===== config.mk =====
export PLATFORM = ihp-sg13g2
export DESIGN_NAME = sync_fifo_ctrl_flat
export DESIGN_NICKNAME = d
export VERILOG_FILES = /design/src/rtl/sync_fifo_ctrl_if.sv /design/src/rtl/sync_fifo_ctrl.sv /design/src/flat_wrapper.sv
export SDC_FILE = /design/constraint.sdc
export NUM_CORES = 1
export LEC_CHECK = 0
export ABC_AREA = 1
export BUFFER_PORTS_ARGS = -buffer_cell sg13g2_buf_4
export CAP_MARGIN = 10
export CORE_ASPECT_RATIO = 0.9
export CORE_MARGIN = 17
export CORE_UTILIZATION = 50
export DETAILED_ROUTE_END_ITERATION = 10
export PLACE_DENSITY = 0.72
export SYNTH_ARGS = -nofsm -noshare
export SYNTH_HDL_FRONTEND = slang
export SYNTH_SLANG_ARGS = --single-unit

===== constraint.sdc =====
create_clock -name clk -period 1.32 [get_ports clk]
set_input_delay 0.264 -clock clk [delete_from_list [all_inputs] [get_ports clk]]
set_output_delay 0.264 -clock clk [all_outputs]
set_load 0.03 [all_outputs]

===== src/rtl/sync_fifo_ctrl_if.sv =====
// Producer/consumer bundle for sync_fifo_ctrl.
//   master : drives wdata, winc, rinc, flush, clr_err; observes the status and data outputs
//   slave  : the FIFO itself
//
// Handshake: a write transfers on a rising edge where winc=1 and wfull=0, and a read
// transfers where rinc=1 and rempty=0. flush=1 cancels both transfers for that edge.
// wfull/rempty play the role of the inverse ready, and the FIFO never stalls a transfer
// it has already accepted.
interface sync_fifo_ctrl_if #(
  parameter int DSIZE = 8,
  parameter int ASIZE = 4
);
  logic [DSIZE-1:0] wdata;
  logic             winc;
  logic             rinc;
  logic             flush;
  logic             clr_err;
  logic [DSIZE-1:0] rdata;
  logic             wfull;
  logic             rempty;
  logic             walmost_full;
  logic             ralmost_empty;
  logic [ASIZE:0]   wcount;
  logic             overflow;
  logic             underflow;

  modport master (
    output wdata, winc, rinc, flush, clr_err,
    input  rdata, wfull, rempty, walmost_full, ralmost_empty, wcount, overflow, underflow
  );

  modport slave (
    input  wdata, winc, rinc, flush, clr_err,
    output rdata, wfull, rempty, walmost_full, ralmost_empty, wcount, overflow, underflow
  );
endinterface


===== src/rtl/sync_fifo_ctrl.sv =====
// Single-clock FIFO with an occupancy count, almost-full/almost-empty thresholds,
// sticky overflow/underflow flags, a synchronous flush and an optional
// first-word-fall-through read port.
// Ports:
//   clk : rising-edge clock for all logic
//   rst : synchronous active-high reset, which has priority over every other input
//   bus : sync_fifo_ctrl_if.slave (wdata/winc/rinc/flush/clr_err in; rdata and status out)
module sync_fifo_ctrl #(
  parameter int DSIZE     = 8,
  parameter int ASIZE     = 4,
  parameter int FWFT      = 0,
  parameter int AFULL_TH  = 12,
  parameter int AEMPTY_TH = 2
) (
  input  logic            clk,
  input  logic            rst,
  sync_fifo_ctrl_if.slave bus
);
  localparam int PTR_W = ASIZE + 1;
  localparam int DEPTH = 1 << ASIZE;

  logic [DSIZE-1:0] mem [DEPTH];

  // The pointers carry one extra bit so that full and empty can be told apart.
  logic [PTR_W-1:0] wptr_q, wptr_d;
  logic [PTR_W-1:0] rptr_q, rptr_d;
  logic [PTR_W-1:0] wcount_q, wcount_d;
  logic [DSIZE-1:0] rdata_q, rdata_d;
  logic             overflow_q, overflow_d;
  logic             underflow_q, underflow_d;

  logic             full, empty, wr_acc, rd_acc;
  logic [ASIZE-1:0] waddr, raddr;

  always_comb begin
    waddr  = wptr_q[ASIZE-1:0];
    raddr  = rptr_q[ASIZE-1:0];
    full   = (wptr_q[ASIZE] != rptr_q[ASIZE]) && (waddr == raddr);
    empty  = (wptr_q == rptr_q);
    // When the FIFO is full, a simultaneous read still goes through and only the write
    // is refused. When it is empty, only the write goes through.
    wr_acc = bus.winc && !full  && !bus.flush;
    rd_acc = bus.rinc && !empty && !bus.flush;
  end

  always_comb begin
    wptr_d      = wptr_q;
    rptr_d      = rptr_q;
    wcount_d    = wcount_q;
    rdata_d     = rdata_q;
    overflow_d  = overflow_q;
    underflow_d = underflow_q;
    if (bus.flush) begin
      // A flush empties the FIFO and cancels any transfer requested on the same edge.
      // Because nothing was attempted, the error flags stay as they are.
      wptr_d   = '0;
      rptr_d   = '0;
      wcount_d = '0;
    end else begin
      if (wr_acc) wptr_d = wptr_q + PTR_W'(1);
      if (rd_acc) begin
        rptr_d  = rptr_q + PTR_W'(1);
        rdata_d = mem[raddr];
      end
      case ({wr_acc, rd_acc})
        2'b10:   wcount_d = wcount_q + PTR_W'(1);
        2'b01:   wcount_d = wcount_q - PTR_W'(1);
        default: wcount_d = wcount_q;
      endcase
      // Setting a flag takes priority over clearing it on the same edge.
      if (bus.winc && full)       overflow_d  = 1'b1;
      else if (bus.clr_err)       overflow_d  = 1'b0;
      if (bus.rinc && empty)      underflow_d = 1'b1;
      else if (bus.clr_err)       underflow_d = 1'b0;
    end
  end

  always_ff @(posedge clk) begin
    if (rst) begin
      wptr_q      <= '0;
      rptr_q      <= '0;
      wcount_q    <= '0;
      rdata_q     <= '0;
      overflow_q  <= 1'b0;
      underflow_q <= 1'b0;
    end else begin
      wptr_q      <= wptr_d;
      rptr_q      <= rptr_d;
      wcount_q    <= wcount_d;
      rdata_q     <= rdata_d;
      overflow_q  <= overflow_d;
      underflow_q <= underflow_d;
    end
  end

  // Storage has no reset. The pointers alone decide which entries are valid.
  always_ff @(posedge clk) begin
    if (!rst && wr_acc) mem[waddr] <= bus.wdata;
  end

  // In first-word-fall-through mode the head entry is shown directly on rdata. Its
  // value is meaningless while the FIFO is empty.
  assign bus.rdata         = (FWFT != 0) ? mem[raddr] : rdata_q;
  assign bus.wfull         = full;
  assign bus.rempty        = empty;
  assign bus.wcount        = wcount_q;
  assign bus.walmost_full  = (wcount_q >= PTR_W'(AFULL_TH));
  assign bus.ralmost_empty = (wcount_q <= PTR_W'(AEMPTY_TH));
  assign bus.overflow      = overflow_q;
  assign bus.underflow     = underflow_q;
endmodule


===== src/flat_wrapper.sv =====
// flat-port wrapper written by rule: the top's interface ports become plain ports
module sync_fifo_ctrl_flat 
#(
  parameter int DSIZE     = 8,
  parameter int ASIZE     = 4,
  parameter int FWFT      = 0,
  parameter int AFULL_TH  = 12,
  parameter int AEMPTY_TH = 2
)
  (clk, rst, bus_wdata, bus_winc, bus_rinc, bus_flush, bus_clr_err, bus_rdata, bus_wfull, bus_rempty, bus_walmost_full, bus_ralmost_empty, bus_wcount, bus_overflow, bus_underflow);
  sync_fifo_ctrl_if #(.DSIZE(DSIZE), .ASIZE(ASIZE)) bus_i ();
  input  logic clk;
  input  logic rst;
  input wire logic [$bits(bus_i.wdata)-1:0] bus_wdata;
  input wire logic [$bits(bus_i.winc)-1:0] bus_winc;
  input wire logic [$bits(bus_i.rinc)-1:0] bus_rinc;
  input wire logic [$bits(bus_i.flush)-1:0] bus_flush;
  input wire logic [$bits(bus_i.clr_err)-1:0] bus_clr_err;
  output wire logic [$bits(bus_i.rdata)-1:0] bus_rdata;
  output wire logic [$bits(bus_i.wfull)-1:0] bus_wfull;
  output wire logic [$bits(bus_i.rempty)-1:0] bus_rempty;
  output wire logic [$bits(bus_i.walmost_full)-1:0] bus_walmost_full;
  output wire logic [$bits(bus_i.ralmost_empty)-1:0] bus_ralmost_empty;
  output wire logic [$bits(bus_i.wcount)-1:0] bus_wcount;
  output wire logic [$bits(bus_i.overflow)-1:0] bus_overflow;
  output wire logic [$bits(bus_i.underflow)-1:0] bus_underflow;
  assign bus_i.wdata = bus_wdata;
  assign bus_i.winc = bus_winc;
  assign bus_i.rinc = bus_rinc;
  assign bus_i.flush = bus_flush;
  assign bus_i.clr_err = bus_clr_err;
  assign bus_rdata = bus_i.rdata;
  assign bus_wfull = bus_i.wfull;
  assign bus_rempty = bus_i.rempty;
  assign bus_walmost_full = bus_i.walmost_full;
  assign bus_ralmost_empty = bus_i.ralmost_empty;
  assign bus_wcount = bus_i.wcount;
  assign bus_overflow = bus_i.overflow;
  assign bus_underflow = bus_i.underflow;
  sync_fifo_ctrl #(.DSIZE(DSIZE), .ASIZE(ASIZE), .FWFT(FWFT), .AFULL_TH(AFULL_TH), .AEMPTY_TH(AEMPTY_TH)) u_core (.clk(clk), .rst(rst), .bus(bus_i));
endmodule

==> summary.txt, run 1 <==
Pwr
  – Pwr dens: 668 nW/um^2
  – Leakage: 633 nW
  – Maximum VDD drop: 11100 uV

Synth
  – Post-synth top cells: 167 x o21ai_1, 156 x nand2_1, 153 x dfrbpq_1
  – Simple-Gate Fraction of Synth Area: 18.7%
  – Register bit count reported by yosys: 153
  – Post-synthesis compound-gate area fraction: 17.1%
  – Syn Inst Count: 809
  – Synth Area per Inst: 16.6 um^2
  – Mapped cell area: 13500 um^2
  – Most instantiated library cell after synthesis: o21ai_1
  – Yosys cell types: 26
  – Largest family of logic cells by synthesized area: simple AND/OR/NAND/NOR gates
  – Sequential element share of the synthesized area: 55.7%
  – Ys flop type: dfrbpq_1
  – Synthesized-area fraction occupied by xor and xnor cells: 1.29%
  – Synth top area share: 55.7%
  – Post-synth top area cell: dfrbpq_1
  – Top cells by area, synth: dfrbpq_1 56%, o21ai_1 11%, nand2_1 8.4%
  – Synth Warn #: 1
  – Post-synthesis mux area share: 0%

STA
  – RSZ-0062 raised after global routing: yes
  – Pins over their fanout limit: 1
  – Clock skew: 0.0113 ns
  – Final setup viols: 46
  – Final Slew Violations: 0
  – Final hold vios: 0
  – Final worst setup slack: -0.0607 ns
  – Transition time of the tightest slew-check pin: 0.240 ns
  – Worst slew margin: 90.4%
  – Final Critical Period: 1.38 ns
  – Fin crit share: 105%
  – Fmax: 0.724 GHz

Hold path
  – Hold Path Class: input pin to flip-flop
  – Beginning of the worst hold path: rst
  – Hold Path Depth: 2
  – Hold endpoint: u_core.bus.rdata[5]

Drt
  – Vias: 6502
  – Vias per cell: 5.63
  – 1st-pass router iterations: 4
  – Final wirelength: 28200 um
  – Detailed-route wire length per cell: 24.4 um
  – DRC violation total after the first TritonRoute iteration: 370
  – Final antenna-violating net count: 0
  – Residual DRC: 0

Place
  – Dpl cells: 1071
  – Hpwl dp: 20300 um
  – PortBufs: 32
  – Area post-placement: 15800 um^2
  – GP Congestion: 0.447

Clocking
  – Clock Sinks: 153
  – CTS buffer count: 49
  – CTS Hold Bufs: 0
  – Longest Clk Path Bufs: 3
  – CTS tree: done
  – Clock Root Buffer: buf_8
  – Clock transition at the registers of the reported paths: 0.03 ns
  – H-Tree Depth: 5
  – Skew-Pair Late Insertion Delay: 0.38 ns

Floorplan
  – # Taps: 0
  – Die area: 39300 um^2
  – FP Rows: 40
  – Die X: 207 um
  – Initial Utilization: 51.7%
  – Die Y: 190 um
  – I/O pins: 33
  – Core area: 26100 um^2

Worst setup path
  – R2r setup slk: -0.04 ns
  – Type of the worst setup path: flip-flop to primary output
  – CP peak stage delay: 0.21 ns
  – Crit path DAT: 1.12 ns
  – Crit-path slowest cell: dfrbpq_2
  – FF-to-FF End: u_core.mem[4][7]
  – CP Launch Type: flip-flop
  – Worst path required time: 1.06 ns
  – Critical Path, Cell by Cell: xnor2_1, nand2_1, nor2_2, buf_1, nand2_2, inv_2, buf_8
  – CP endpoint kind: primary output
  – FF-to-FF path depth: 13
  – RR Startpoint: u_core.rptr_q[1]
  – Crit Path Max Fanout: 4

Global route
  – GRT Total Usage: 9.58%
  – First-pass GRT wire length: 43000 um
  – Number of global-route vias before repair: 6538
  – Total gr overflow: 0
  – Initial antenna violation count: 0
  – Largest net degree at the start of global routing: 17

Layout
  – Antenna Diode Count: 0
  – Share of layout cells above drive strength 1: 20.4%
  – Fin cells: 1155
  – Post-route cell area: 18100 um^2
  – Final net count: 1164
  – Area Growth Syn to Fin: 34.3%

Outcome
  – Status: finished, violations left
  – Failing checks: fanout limit, setup timing

Job
  – Maxcap violations: 0
-- routing by layer --
metal   up-vias  global-route usage [%]  wire (um)
Metal1     3390                       -          -
Metal2     2950                    23.2      14700
Metal3      162                    15.5      12200
Metal4        0                   0.413       1220
Metal5        -                       0          0
-- worst max path at each step --
stage / startpoint / endpoint / depth (start not counted)
after detailed placement: bus_winc / u_core.mem[8][5] / 9
after global routing: u_core.rptr_q[1] / bus_rempty / 7
after CTS: u_core.rptr_q[2] / bus_rempty / 7
final: u_core.rptr_q[1] / bus_rempty / 7
after global placement: bus_winc / u_core.mem[8][0] / 10
after floorplan: u_core.rptr_q[2] / u_core.mem[0][6] / 13
-- worst max-delay path: cells and delay by family (launching register included) --
| kind | cells | cell delay, ns |
|---|---|---|
| XOR/XNOR | 1 | 0.10 |
| flip-flops | 1 | 0.21 |
| AND/OR/NAND/NOR | 3 | 0.22 |
| buffers and inverters | 3 | 0.22 |
-- area by class of cell --
class / count / area (um^2)
inverters: 40 / 236
clock buffers: 49 / 1500
repair buffers: 193 / 2550
clock inverters: 7 / 38.1
fillers: 1219 / 7980
flip-flops and latches: 153 / 7510
multi-input cells: 560 / 5130
tie cells: 153 / 1110
-- cell families (layout without fill, tap and decap cells) --
family,Yosys count,after routing
AO/OA/AOI/OAI,239,239
XOR/XNOR,12,12
buffers and inverters,95,289
flip-flops,153,153
other,1,153
AND/OR/NAND/NOR,309,309
-- state kept, by name, summed over array words and instances (netlist names) --
signal                count
u_core.mem              128
u_core.bus.rdata          8
u_core.bus.overflow       1
u_core.wptr_q             5
u_core.rptr_q             5
u_core.bus.wcount         5
u_core.bus.underflow      1
-- where the power goes --
group / switching [mW] / internal [mW] / total, mW
clock network: 1.63 / 3.61 / 5.24
registers: 0.0303 / 6.40 / 6.43
logic: 0.255 / 0.148 / 0.403
total: 1.91 / 10.2 / 12.1
-- cell usage in the layout, fill, tap and decap left out, types with 17 or more instances in the layout --
cell type	instances
a21oi_1	33
a221oi_1	19
buf_1	80
buf_16	17
buf_2	20
buf_4	47
buf_8	78
dfrbpq_1	143
inv_1	39
nand2_1	144
nand2_2	33
nand2b_1	32
nand3_1	38
nor2_1	34
o21ai_1	167
tiehi	153
-- repair_timing --
action	CTS	global route
endpoints found under the setup margin	85	147
pin swaps	11	47
resized for setup	23	75
setup buffers	15	16
-- per-stage QoR --
stage | TNS [ns] | power, mW | utilization (%) | hold WS, ns | setup slack, ns
after CTS | -0.797 | 12.1 | 67.4 | 0.0425 | -0.0615
after global routing | -11.16 | 12.4 | 69.4 | 0.0198 | -0.147
after global placement | -2.93 | 6.84 | 60.5 | 0.275 | -0.0688
after detailed placement | -5.16 | 6.85 | 60.5 | 0.279 | -0.116
final | -0.938 | 12.1 | 69.4 | 0.0555 | -0.0607
after floorplan | 0 | 6.71 | - | 0.265 | 0.0786
Power figures use the tool's default switching activity.
==> inputs of run 2 (changes only) <==
- CTS_BUF_LIST: unset -> sg13g2_buf_4
==> summary.txt, run 2 (synthesized netlist as in run 1, its figures left out) <==
Outcome
  – Status: finished, violations left
  – Failing checks: fanout limit, setup timing

Worst setup path
  – Crit path to: u_core.bus.wcount[2]
  – Crit path DAT: 1.75 ns
  – Crit Path Max Fanout: 4
  – Worst path required time: 1.59 ns
  – FF-to-FF End: u_core.bus.wcount[2]
  – RR Startpoint: u_core.rptr_q[1]
  – Type of the worst setup path: flip-flop to flip-flop
  – Worst setup startpoint: u_core.rptr_q[1]
  – CP endpoint kind: flip-flop
  – FF-to-FF path depth: 13
  – R2r setup slk: -0.16 ns
  – CP Launch Type: flip-flop

Layout
  – Most frequent cells in the layout: 167 x o21ai_1, 153 x tiehi, 143 x nand2_1, 143 x dfrbpq_1, 92 x buf_4
  – Area Growth Syn to Fin: 31.0%
  – Final net count: 1184
  – Commonest non-fill, non-tap cell in the layout: o21ai_1
  – Largest register FFs: 128
  – Antenna Diode Count: 0
  – Largest reg by FF count: u_core.mem
  – Share of layout cells above drive strength 1: 21.2%

Floorplan
  – Die X: 207 um
  – I/O pins: 33
  – Initial Utilization: 51.7%
  – # Taps: 0
  – Die area: 39300 um^2
  – Die Y: 190 um
  – FP Rows: 40
  – Core area: 26100 um^2

Drt
  – 1st-pass router iterations: 5
  – Vias per cell: 5.60
  – Final antenna-violating net count: 0
  – Vias: 6578
  – Metal3 routed WL: 12200 um
  – Routed Metal4 length: 1180 um
  – Detailed-route wire length per cell: 24.1 um
  – Residual DRC: 0
  – DRC violation total after the first TritonRoute iteration: 416
  – Metal2 wire length: 15000 um
  – Final wirelength: 28400 um

Clocking
  – Clock Root Buffer: buf_4
  – Clock Sinks: 153
  – H-Tree Depth: 5
  – Longest Clk Path Bufs: 3
  – Clock transition at the registers of the reported paths: 0.04 ns
  – CTS tree: done
  – CTS buffer count: 49
  – Skew-Pair Late Insertion Delay: 0.40 ns

STA
  – Fin crit share: 112%
  – Hold Slack: 0.0763 ns
  – Transition time of the tightest slew-check pin: 0.253 ns
  – RSZ-0062 raised after global routing: yes
  – Final hold vios: 0
  – Final Slew Violations: 0
  – Clock skew: 0.0113 ns
  – Pins over their fanout limit: 1
  – Fmax: 0.674 GHz
  – Worst slew margin: 89.9%
  – Final worst setup slack: -0.163 ns
  – Final Critical Period: 1.48 ns
  – Final setup viols: 124

Place
  – GP Congestion: 0.447
  – PortBufs: 32
  – DP Worst Slack: -0.116 ns
  – Hpwl dp: 20300 um

Pwr
  – Maximum VDD drop: 6920 uV
  – Overall power: 9.41 mW
  – Leakage: 639 nW
  – Pwr dens: 534 nW/um^2

Global route
  – First-pass GRT wire length: 42900 um
  – Initial antenna violation count: 0
  – Total gr overflow: 0
  – GRT Total Usage: 9.48%
  – Number of global-route vias before repair: 6549
  – Largest net degree at the start of global routing: 17

Hold path
  – Hold Path Class: input pin to flip-flop
  – Hold Path Depth: 3

Job
  – Maxcap violations: 0
[run 2: per-stage QoR]
step | setup TNS, ns | utilization, % | cells | instance area, um^2
finish | -6.07 | 67.7 | 1175 | 17600
global route | -15.68 | 67.7 | 1175 | 17600
CTS | -0.788 | 64.8 | 1153 | 16900
detailed placement | -5.16 | 60.5 | 1071 | 15800
global placement | -2.93 | 60.5 | 1071 | 15800
floorplan | 0 | - | 961 | 14600
[run 2: worst min-delay path by stage]
stage	from	slack, ns	endpoint
3_3_place_gp	u_core.mem[0][0]	0.28	u_core.mem[0][0]
5_1_grt	bus_wdata[5]	0.05	u_core.mem[9][5]
6_report	bus_wdata[4]	0.08	u_core.mem[9][4]
3_5_place_dp	u_core.mem[9][7]	0.28	u_core.mem[9][7]
2_1_floorplan	u_core.mem[0][5]	0.26	u_core.mem[0][5]
4_1_cts	rst	0.02	u_core.bus.rdata[4]
[run 2: power breakdown]
part           switching [mW]  total [mW]  internal, mW
registers              0.0296        6.41          6.38
clock network            1.22        2.59          1.37
logic                   0.260       0.413         0.153
[run 2: final cells by class]
class,count,area [um^2]
clock buffers,49,711
clock inverters,7,38.1
fillers,1266,8420
inverters,40,265
multi-input cells,560,5140
flip-flops and latches,153,7510
tie cells,153,1110
repair buffers,213,2860
[run 2: critical path, cell delays in order, from the launching register on]
cell and delay, ns:
dfrbpq_2 0.20, xnor2_1 0.09, nand2_1 0.08, nor2_2 0.09, buf_1 0.10, nand2_2 0.07
buf_1 0.10, nand3_1 0.06, buf_2 0.10, buf_8 0.08, buf_1 0.06, buf_1 0.09
nand3_1 0.14, a21oi_2 0.09
[run 2: layer usage]
| layer | GRT usage (%) | vias up | share of wire (%) |
|---|---|---|---|
| Metal3 | 15.4 | 166 | 43 |
| Metal4 | 0.0670 | 4 | 4.2 |
| Metal5 | 0 | - | 0.13 |
| Metal1 | - | 3417 | - |
| Metal2 | 23.2 | 2991 | 53 |
[run 2: what timing repair did]
| item | 4_1_cts | 5_1_grt |
|---|---|---|
| hold endpoints to repair | 0 | 4 |
| endpoints found under the setup margin | 67 | 150 |
| setup buffers | 27 | 23 |
| gates resized for setup | 35 | 85 |
| pin swaps | 18 | 46 |
| hold buffers | 0 | 1 |
==> inputs of run 3 (changes only) <==
- CORE_ASPECT_RATIO: 0.9 -> 2
- GPL_ROUTABILITY_DRIVEN: unset -> 1
==> summary.txt, run 3 (synthesized netlist as in run 1, its figures left out) <==
Outcome
  – Status: finished, violations left
  – Failing checks: fanout limit, setup timing

STA
  – Final Critical Period: 1.40 ns
  – Final worst setup slack: -0.0787 ns
  – Final hold vios: 0
  – Fin crit share: 106%
  – Clock skew: 0.00993 ns
  – Hold Slack: 0.172 ns
  – Fmax: 0.715 GHz
  – Final Slew Violations: 0
  – RSZ-0062 raised after global routing: yes
  – Final setup viols: 107
  – Transition time of the tightest slew-check pin: 0.254 ns
  – Pins over their fanout limit: 1
  – Worst slew margin: 89.9%

Worst setup path
  – CP Launch Type: flip-flop
  – Worst path required time: 1.57 ns
  – CP most frequent cell: nand2_2
  – Crit Path Max Fanout: 8
  – CP peak stage delay: 0.20 ns
  – Crit path DAT: 1.65 ns
  – Critical Path, Cell by Cell: xnor2_1, inv_1, nand2_2, nand2_2, inv_2, nand2_2, buf_2, nor3_2, buf_2, nand2_2, buf_8, o21ai_1
  – Crit-path slowest cell: dfrbpq_2
  – CP endpoint kind: flip-flop
  – Type of the worst setup path: flip-flop to flip-flop

Floorplan
  – Core area: 26200 um^2
  – # Taps: 0
  – I/O pins: 33
  – FP Rows: 60
  – Die Y: 266 um
  – Die area: 39900 um^2
  – Initial Utilization: 51.3%
  – Die X: 150 um

Drt
  – Vias per cell: 5.78
  – 1st-pass router iterations: 4
  – Final wirelength: 29400 um
  – Detailed-route wire length per cell: 25.0 um
  – DRC violation total after the first TritonRoute iteration: 587
  – Final antenna-violating net count: 0
  – Vias: 6790
  – Residual DRC: 0

Layout
  – Antenna Diode Count: 0
  – Largest reg by FF count: u_core.mem
  – Reg area: 7510 um^2
  – Area Growth Syn to Fin: 30.0%
  – Fin util: 66.7%
  – Fin cells: 1174
  – Commonest non-fill, non-tap cell in the layout: o21ai_1
  – Most frequent cells in the layout: 167 x o21ai_1, 153 x tiehi, 143 x dfrbpq_1
  – Share of layout cells above drive strength 1: 22.7%
  – Multi-input combinational cell area: 5150 um^2
  – Fillers: 1289
  – Largest register FFs: 128
  – Final net count: 1183

Global route
  – Largest net degree at the start of global routing: 17
  – Number of global-route vias before repair: 6462
  – Total gr overflow: 0
  – First-pass GRT wire length: 43800 um
  – GRT Total Usage: 9.89%
  – Initial antenna violation count: 0

Clocking
  – Clock Root Buffer: buf_4
  – CTS Hold Bufs: 0
  – Clock Sinks: 153
  – Clock transition at the registers of the reported paths: 0.05 ns
  – Skew-Pair Late Insertion Delay: 0.39 ns
  – CTS buffer count: 49
  – H-Tree Depth: 5
  – CTS tree: done
  – Longest Clk Path Bufs: 3

Place
  – GP Congestion: 0.466
  – Dpl cells: 1091
  – Hpwl dp: 22400 um
  – PortBufs: 32

Pwr
  – Maximum VDD drop: 15700 uV
  – Overall power: 9.39 mW
  – Leakage: 651 nW
  – Pwr dens: 537 nW/um^2

Hold path
  – Hold Path Class: input pin to flip-flop

Job
  – Maxcap violations: 0
[run 3: cell types whose count changed in the layout (fill, tap and decap cells not counted), sizes merged]
cell,previous run,this run
dlygate4sd3,1,0
[run 3: where the power goes]
part           internal [mW]  total, mW  switching, mW
combinational          0.148      0.405          0.256
sequential              6.38       6.41         0.0305
clock                   1.37       2.58           1.21
total                   7.90       9.39           1.49
[run 3: cell type report]
cell class	count	share of cell area [%]
flip-flops and latches	153	42.9
clock inverters	7	0.218
clock buffers	49	4.06
inverters	40	1.38
tie cells	153	6.34
repair buffers	212	15.7
multi-input cells	560	29.4
[run 3: final timing paths]
path | cells after the start | startpoint | slack (ns) | to
max | 12 | u_core.wptr_q[4] | -0.08 | u_core.mem[9][2]
min | 4 | bus_clr_err | 0.17 | u_core.bus.underflow
max reg2reg | 12 | u_core.wptr_q[4] | -0.08 | u_core.mem[9][2]
min reg2reg | 2 | u_core.mem[8][4] | 0.29 | u_core.mem[8][4]
[run 3: worst max-delay path: cells and delay by family, from the launching register on]
kind	cells	cell delay (ns)
flops	1	0.20
xor+xnor	1	0.14
simple gates	5	0.37
buf+inv	5	0.44
compound gates	1	0.10
[run 3: metal layers]
| metal | GRT usage [%] | vias to the layer above | wire (um) |
|---|---|---|---|
| Metal1 | - | 3430 | - |
| Metal3 | 11.9 | 283 | 9730 |
| Metal2 | 28.5 | 3077 | 17100 |
| Metal4 | 0.930 | 0 | 2510 |
| Metal5 | 0 | - | 0 |
[run 3: through the flow]
stage	TNS [ns]	area (um^2)	setup WS, ns
finish	-2.75	17500	-0.0787
global placement	-4.34	15800	-0.0923
global route	-15.21	17500	-0.187
CTS	-1.31	17000	-0.0696
floorplan	0	14600	0.0786
detailed placement	-8.46	15800	-0.135
[run 3: timing repair]
item | 4_1_cts | 5_1_grt
pin swaps | 18 | 25
gates resized for setup | 44 | 88
setup buffers | 21 | 9
endpoints found under the setup margin | 117 | 149
